<file path="config.mk">
export PLATFORM = asap7
export DESIGN_NAME = fp32_seq_divider_flat
export DESIGN_NICKNAME = d
export VERILOG_FILES = /design/src/rtl/fp32_pkg.sv /design/src/rtl/fp32_seq_divider_if.sv /design/src/rtl/fp32_round_pack.sv /design/src/rtl/fp32_seq_divider.sv /design/src/flat_wrapper.sv
export SDC_FILE = /design/constraint.sdc
export NUM_CORES = 1
export LEC_CHECK = 0
export BUFFER_PORTS_ARGS = -buffer_cell BUFx2_ASAP7_75t_R
export CORE_MARGIN = 1
export CORE_UTILIZATION = 36
export CORNER = WC
export DETAILED_ROUTE_END_ITERATION = 8
export PLACE_DENSITY = 0.57
export SYNTH_ARGS = -nofsm -noshare
export SYNTH_HDL_FRONTEND = slang
export SYNTH_HIERARCHICAL = 1
export SYNTH_MINIMUM_KEEP_SIZE = 0
export SYNTH_SLANG_ARGS = --single-unit
</file>
<file path="constraint.sdc">
# times in ps, capacitances in fF
create_clock -name clk -period 919 [get_ports clk]
set_input_delay 45.95 -clock clk [delete_from_list [all_inputs] [get_ports clk]]
set_output_delay 45.95 -clock clk [all_outputs]
set_load 5 [all_outputs]
</file>
<file path="src/rtl/fp32_pkg.sv">
// Shared binary32 constants, FSM state type and operand classification
// for the floating-point arithmetic unit.
package fp32_pkg;

    localparam int BIAS  = 127;
    localparam int EXP_W = 8;
    localparam int MAN_W = 23;

    localparam logic [31:0] QNAN    = 32'h7FC0_0000;
    localparam logic [31:0] POS_INF = 32'h7F80_0000;

    typedef enum logic [2:0] {
        IDLE,
        UNPACK,
        DIVIDE,
        ROUND,
        DONE
    } div_state_t;

    typedef struct packed {
        logic is_zero;
        logic is_inf;
        logic is_nan;
    } fp_class_t;

    // Exponent field 0 counts as zero regardless of fraction, so subnormals flush.
    function automatic fp_class_t fp_classify(input logic [31:0] x);
        fp_class_t c;
        logic [EXP_W-1:0] e;
        logic [MAN_W-1:0] f;
        e = x[MAN_W +: EXP_W];
        f = x[MAN_W-1:0];
        c.is_zero = (e == '0);
        c.is_inf  = (e == '1) && (f == '0);
        c.is_nan  = (e == '1) && (f != '0);
        return c;
    endfunction

endpackage

</file>
<file path="src/rtl/fp32_seq_divider_if.sv">
// Operand/result handshake bundle for the sequential divider.
interface fp32_seq_divider_if;
    logic        in_valid;
    logic        in_ready;
    logic [31:0] in_a;
    logic [31:0] in_b;
    logic        out_valid;
    logic        out_ready;
    logic [31:0] out;
    logic        div_by_zero;
    logic        invalid;

    modport master (
        output in_valid, in_a, in_b, out_ready,
        input  in_ready, out_valid, out, div_by_zero, invalid
    );

    modport slave (
        input  in_valid, in_a, in_b, out_ready,
        output in_ready, out_valid, out, div_by_zero, invalid
    );
endinterface

</file>
<file path="src/rtl/fp32_round_pack.sv">
// Round-to-nearest-even of a 26-bit quotient (1.23 + guard + round) plus
// sticky, with exponent overflow/underflow handling and binary32 packing.
module fp32_round_pack
    import fp32_pkg::*;
(
    input  logic              sign,
    input  logic signed [9:0] exp_in,
    input  logic [25:0]       quo,
    input  logic              sticky,
    output logic [31:0]       result
);

    logic              guard;
    logic              round_sticky;
    logic              round_up;
    logic              carry;
    logic [MAN_W-1:0]  frac;
    logic signed [9:0] exp_adj;

    always_comb begin
        guard        = quo[1];
        round_sticky = quo[0] | sticky;
        round_up     = guard & (round_sticky | quo[2]);
        // An all-ones mantissa rounding up wraps the fraction to 0 and bumps the exponent.
        carry        = round_up & (&quo[25:2]);
        frac         = quo[24:2] + {{(MAN_W-1){1'b0}}, round_up};
        exp_adj      = carry ? (exp_in + 10'sd1) : exp_in;

        if (exp_adj >= 10'sd255) begin
            result = {sign, POS_INF[30:0]};
        end else if (exp_adj <= 10'sd0) begin
            result = {sign, 31'b0};
        end else begin
            result = {sign, exp_adj[EXP_W-1:0], frac};
        end
    end

endmodule

</file>
<file path="src/rtl/fp32_seq_divider.sv">
// Sequential binary32 divider: restoring radix-2 mantissa division, one
// quotient bit per cycle, FTZ, RNE rounding, canonical NaN.
module fp32_seq_divider
    import fp32_pkg::*;
#(
    parameter int ITER = 26
) (
    input  logic              clk,
    input  logic              rst_n,
    fp32_seq_divider_if.slave bus
);

    div_state_t        state_reg;
    logic [31:0]       a_reg;
    logic [31:0]       b_reg;
    logic              sign_reg;
    logic signed [9:0] exp_reg;
    logic [23:0]       mb_reg;
    logic [24:0]       rem_reg;
    logic [25:0]       quo_reg;
    logic [4:0]        cnt_reg;
    logic              in_ready_reg;
    logic              out_valid_reg;
    logic [31:0]       out_reg;
    logic              dbz_reg;
    logic              invalid_reg;

    assign bus.in_ready    = in_ready_reg;
    assign bus.out_valid   = out_valid_reg;
    assign bus.out         = out_reg;
    assign bus.div_by_zero = dbz_reg;
    assign bus.invalid     = invalid_reg;

    // Unpack and special-case decode of the captured operands.
    fp_class_t   class_a;
    fp_class_t   class_b;
    logic        sign_ab;
    logic [23:0] ma;
    logic [23:0] mb;
    logic        adj;
    logic [24:0] rem_init;
    logic [9:0]  exp_calc;
    logic        special_hit;
    logic [31:0] special_res;
    logic        special_dbz;
    logic        special_inv;

    always_comb begin
        class_a  = fp_classify(a_reg);
        class_b  = fp_classify(b_reg);
        sign_ab  = a_reg[31] ^ b_reg[31];
        ma       = {1'b1, a_reg[MAN_W-1:0]};
        mb       = {1'b1, b_reg[MAN_W-1:0]};
        // Pre-normalise so the quotient lands in [1,2) and bit 25 is the integer bit.
        adj      = (ma < mb);
        rem_init = adj ? {ma, 1'b0} : {1'b0, ma};
        exp_calc = {2'b00, a_reg[30:23]} - {2'b00, b_reg[30:23]}
                 + 10'(BIAS) - {9'b0, adj};

        special_hit = 1'b1;
        special_res = '0;
        special_dbz = 1'b0;
        special_inv = 1'b0;
        if (class_a.is_nan || class_b.is_nan ||
            (class_a.is_zero && class_b.is_zero) ||
            (class_a.is_inf && class_b.is_inf)) begin
            special_res = QNAN;
            special_inv = 1'b1;
        end else if (class_a.is_inf) begin
            special_res = {sign_ab, POS_INF[30:0]};
        end else if (class_b.is_zero) begin
            special_res = {sign_ab, POS_INF[30:0]};
            special_dbz = !class_a.is_zero;
        end else if (class_a.is_zero || class_b.is_inf) begin
            special_res = {sign_ab, 31'b0};
        end else begin
            special_hit = 1'b0;
        end
    end

    // One restoring step: subtract when the remainder covers the divisor.
    logic        rem_ge;
    logic [24:0] rem_sub;
    logic [24:0] rem_next;

    always_comb begin
        rem_ge   = (rem_reg >= {1'b0, mb_reg});
        rem_sub  = rem_ge ? (rem_reg - {1'b0, mb_reg}) : rem_reg;
        rem_next = {rem_sub[23:0], 1'b0};
    end

    logic [31:0] rounded;

    fp32_round_pack u_round_pack (
        .sign   (sign_reg),
        .exp_in (exp_reg),
        .quo    (quo_reg),
        .sticky (|rem_reg),
        .result (rounded)
    );

    always_ff @(posedge clk or negedge rst_n) begin
        if (!rst_n) begin
            state_reg     <= IDLE;
            a_reg         <= '0;
            b_reg         <= '0;
            sign_reg      <= 1'b0;
            exp_reg       <= '0;
            mb_reg        <= '0;
            rem_reg       <= '0;
            quo_reg       <= '0;
            cnt_reg       <= '0;
            in_ready_reg  <= 1'b1;
            out_valid_reg <= 1'b0;
            out_reg       <= '0;
            dbz_reg       <= 1'b0;
            invalid_reg   <= 1'b0;
        end else begin
            case (state_reg)
                IDLE: begin
                    if (bus.in_valid) begin
                        a_reg        <= bus.in_a;
                        b_reg        <= bus.in_b;
                        in_ready_reg <= 1'b0;
                        state_reg    <= UNPACK;
                    end
                end
                UNPACK: begin
                    if (special_hit) begin
                        out_reg       <= special_res;
                        dbz_reg       <= special_dbz;
                        invalid_reg   <= special_inv;
                        out_valid_reg <= 1'b1;
                        state_reg     <= DONE;
                    end else begin
                        sign_reg  <= sign_ab;
                        exp_reg   <= $signed(exp_calc);
                        mb_reg    <= mb;
                        rem_reg   <= rem_init;
                        quo_reg   <= '0;
                        cnt_reg   <= '0;
                        state_reg <= DIVIDE;
                    end
                end
                DIVIDE: begin
                    rem_reg <= rem_next;
                    quo_reg <= {quo_reg[24:0], rem_ge};
                    cnt_reg <= cnt_reg + 5'd1;
                    if (cnt_reg == 5'(ITER - 1)) begin
                        state_reg <= ROUND;
                    end
                end
                ROUND: begin
                    out_reg       <= rounded;
                    dbz_reg       <= 1'b0;
                    invalid_reg   <= 1'b0;
                    out_valid_reg <= 1'b1;
                    state_reg     <= DONE;
                end
                DONE: begin
                    if (bus.out_ready) begin
                        out_valid_reg <= 1'b0;
                        in_ready_reg  <= 1'b1;
                        state_reg     <= IDLE;
                    end
                end
                default: begin
                    state_reg <= IDLE;
                end
            endcase
        end
    end

endmodule

</file>
<file path="src/flat_wrapper.sv">
// flat-port wrapper written by rule: the top's interface ports become plain ports
module fp32_seq_divider_flat import fp32_pkg::*;
#(
    parameter int ITER = 26
)
  (clk, rst_n, bus_in_valid, bus_in_a, bus_in_b, bus_out_ready, bus_in_ready, bus_out_valid, bus_out, bus_div_by_zero, bus_invalid);
  fp32_seq_divider_if bus_i ();
  input  logic clk;
  input  logic rst_n;
  input wire logic [$bits(bus_i.in_valid)-1:0] bus_in_valid;
  input wire logic [$bits(bus_i.in_a)-1:0] bus_in_a;
  input wire logic [$bits(bus_i.in_b)-1:0] bus_in_b;
  input wire logic [$bits(bus_i.out_ready)-1:0] bus_out_ready;
  output wire logic [$bits(bus_i.in_ready)-1:0] bus_in_ready;
  output wire logic [$bits(bus_i.out_valid)-1:0] bus_out_valid;
  output wire logic [$bits(bus_i.out)-1:0] bus_out;
  output wire logic [$bits(bus_i.div_by_zero)-1:0] bus_div_by_zero;
  output wire logic [$bits(bus_i.invalid)-1:0] bus_invalid;
  assign bus_i.in_valid = bus_in_valid;
  assign bus_i.in_a = bus_in_a;
  assign bus_i.in_b = bus_in_b;
  assign bus_i.out_ready = bus_out_ready;
  assign bus_in_ready = bus_i.in_ready;
  assign bus_out_valid = bus_i.out_valid;
  assign bus_out = bus_i.out;
  assign bus_div_by_zero = bus_i.div_by_zero;
  assign bus_invalid = bus_i.invalid;
  fp32_seq_divider #(.ITER(ITER)) u_core (.clk(clk), .rst_n(rst_n), .bus(bus_i));
endmodule
</file>
==> summary.txt <==
Outcome
  – Status: finished clean

Yosys
  – Compound-Gate Fraction of Synth Area: 20.5%
  – Synth area leader: DFFASRHQNx1
  – YS warnings: 34
  – Post-synth cell types: 49
  – Seq/Total Area, Yosys: 38.8%
  – Number of synthesized register bits: 194
  – XOR/XNOR Fraction of Synth Area: 10.2%
  – Synth area leaders: DFFASRHQNx1, XNOR2x2, AO21x1
  – Dominant synthesized flop cell: DFFASRHQNx1
  – Synth Cell Area: 190 µm²
  – Ys async rst share: 100%
  – Share of the synthesized area in the top cell type: 38.8%
  – Mapped Cells: 1355
  – Adder-cell share of the synthesized area: 1.82%
  – Main combinational cell family by area after synthesis: simple AND/OR/NAND/NOR gates
  – Simple logic cell fraction of the synthesized area: 21.4%
  – Mean Syn Cell Area: 0.140 µm²

Setup path
  – Cells on worst reg2reg path: 14
  – Critical Path Sink Type: flop
  – R2r endpoint: u_core/bus.out[22]$_DFFE_PN0P_
  – Crit Reg-Reg Startpoint: u_core/rem_reg[3]$_DFFE_PN0P_
  – Startpoint types: flop
  – Crit path capture: u_core/bus.out[22]$_DFFE_PN0P_
  – Worst setup path start: u_core/rem_reg[3]$_DFFE_PN0P_
  – CP Data Required Time: 1025 ps
  – CP max FO: 23
  – R2r setup slk: 78 ps
  – CP Data Arrival Time: 946 ps
  – Critical path type: flop to flop

Timing
  – F_max: 1.19 GHz
  – Setup TNS: 0 ps
  – Fin crit period: 841 ps
  – Worst-Margin Slew: 273 ps
  – Final period util: 91.5%
  – Final Hold Viols: 0
  – Rel. slew slack: 14.7%
  – Clock Skews: 11.1 ps
  – RSZ-0062 raised after global routing: false
  – Final worst hold slack: 3.22 ps
  – Slew Viols, Final: 0
  – Final setup vio count: 0

Power and ir drop
  – Combinational share of power: 61.8%
  – Clock network power share: 12.2%
  – Total power: 1.61 mW
  – Psw: 679 µW
  – P_leak: 2170 nW
  – Sw Ratio: 42.2%
  – PD cells: 7180 nW/µm²
  – Sequential power share: 26.0%
  – Peak supply drop: 0.00261 V
  – Internal: 929 µW

Global route
  – Overall global routing resource usage: 8.28%
  – Overflow left after global routing: 0
  – First-pass GRT wire length: 6610 µm
  – Largest net degree at the start of global routing: 86
  – Vias in the first global route: 12667

CTS
  – # clock sinks: 194
  – Root buf cell: BUFx8
  – TritonCTS Buffers: 17
  – Worst-skew pair later-pin latency: 121 ps
  – H-tree depth: 4
  – Clock tree buffer depth: 2
  – CTS clock-pin slew for the worst setup and hold paths: 22 ps
  – CTS tree: done

Flow run
  – # Max-Cap Violations: 0

Cells and area
  – Antenna diode count: 0
  – Post-layout util: 43.2%
  – Nets: 1833
  – Fillers: 2646
  – Most frequent cells in the layout: BUFx2, DFFASRHQNx1, TIEHIx1
  – Share of layout cells above drive strength 1: 34.5%
  – Most common cell after layout, fill and taps aside: BUFx2
  – Area delta synth->final: 18.4%

Drt
  – Via Count: 13822
  – Top Metal Used: M5
  – M3 wire len: 1980 µm
  – Detailed Route WL: 4170 µm
  – M2 WL: 1820 µm
  – Number of remaining DRC errors: 0
  – First drt pass iteration count: 4
  – Routed length per placed instance: 2.15 µm
  – Vias/cell: 7.12
  – M4 WL post-DR: 275 µm
  – Antenna-violating nets left: 0
  – Initial DRC Count: 388

Floorplan
  – Core ar.: 519 µm²
  – Initial core utilization: 36.5%
  – Die area: 622 µm²
  – Die Wd: 24.9 µm
  – Cell Rows: 84
  – Chip height: 24.9 µm
  – Top-level I/O count: 104

Worst hold path
  – Hold Crit Class: input port to async pin

Place
  – DP HPWL: 2980 µm
  – Gpl congestion: 0.563
  – I/O Buffers: 103
## routing by layer
| layer | track usage [%] | vias to the layer above |
|---|---|---|
| M1 | - | 5240 |
| M6 | 0 | 0 |
| M7 | 0 | - |
| M5 | 1.88 | 0 |
| M2 | 20.6 | 7885 |
| M3 | 15.9 | 631 |
| M4 | 2.12 | 66 |
## critical path: stages (launching register included)
cell,delay (ps)
DFFASRHQNx1,116
AND4x1,61
AND5x1,63
AND4x1,46
AND5x1,69
INVx1,21
OA31x2,48
AND3x1,37
AND5x2,56
OR3x1,48
AO21x1,31
OR5x1,68
BUFx2,68
AND4x2,49
AO221x1,43
## what timing repair did
item,CTS,global route
hold buffers,134,10
setup buffers,0,0
hold endpoints to repair,145,10
setup endpoints to repair,0,0
## synthesized netlist by cell type (all sizes together) (26+ instances only)
cell         n
DFFASRHQN  194
AOI21       26
OA21        49
AO22        34
INV        176
OA211       28
AND4        54
AND2        54
NOR2        75
AO21       119
XOR2        27
OAI21       32
XNOR2       92
AND3        73
OR3         57
BUF         72
NAND2       58
## logic make-up (layout without fill, tap and decap cells)
group                    count (synthesis)  count (layout)
buffers and inverters                  248             474
AO/OA/AOI/OAI                          339             339
AND/OR/NAND/NOR                        430             430
other                                    1             194
flip-flops                             194             194
adder cells (fa/ha/maj)                 24              24
XOR/XNOR                               119             119
## metrics by stage
step,std cells,cell area [µm²],setup slack [ps]
floorplan,1548,198,156
global placement,1766,206,95.3
detailed placement,1766,206,89.2
CTS,1932,224,84.6
global route,1942,224,56.8
finish,1942,224,78.2
## cell type report
type | count | area (µm²) | area share (%)
Multi-Input combinational cell | 912 | 102 | 45.6
Clock buffer | 18 | 5.48 | 2.44
Tap cell | 168 | 4.90 | 2.18
Timing Repair Buffer | 266 | 19.8 | 8.84
Clock inverter | 14 | 2.07 | 0.923
Inverter | 176 | 7.73 | 3.44
Sequential cell | 194 | 73.5 | 32.8
Tie cell | 194 | 8.49 | 3.78
## power groups by stage
stage                     Combinational [mW]  Clock [mW]  Sequential (mW)
after floorplan                        0.905           0            0.392
after global placement                 0.978           0            0.421
after detailed placement               0.982           0            0.422
after CTS                              0.993       0.200            0.419
after global routing                    1.04       0.206            0.427
final                                  0.995       0.197            0.419
## worst min path at each step
stage,start,end,cells after the start,slack (ps)
2_1_floorplan,rst_n,u_core/bus.in_ready$_DFFE_PN1P_,0,3
3_3_place_gp,bus_out_ready,u_core/state_reg[2]$_DFFE_PN0P_,2,67
3_5_place_dp,bus_out_ready,u_core/state_reg[2]$_DFFE_PN0P_,2,69
4_1_cts,bus_in_a[3],u_core/a_reg[3]$_DFFE_PN0P_,4,0.04
5_1_grt,bus_in_b[16],u_core/b_reg[16]$_DFFE_PN0P_,4,0.2
6_report,rst_n,u_core/a_reg[12]$_DFFE_PN0P_,3,3
Power figures use the tool's default switching activity.
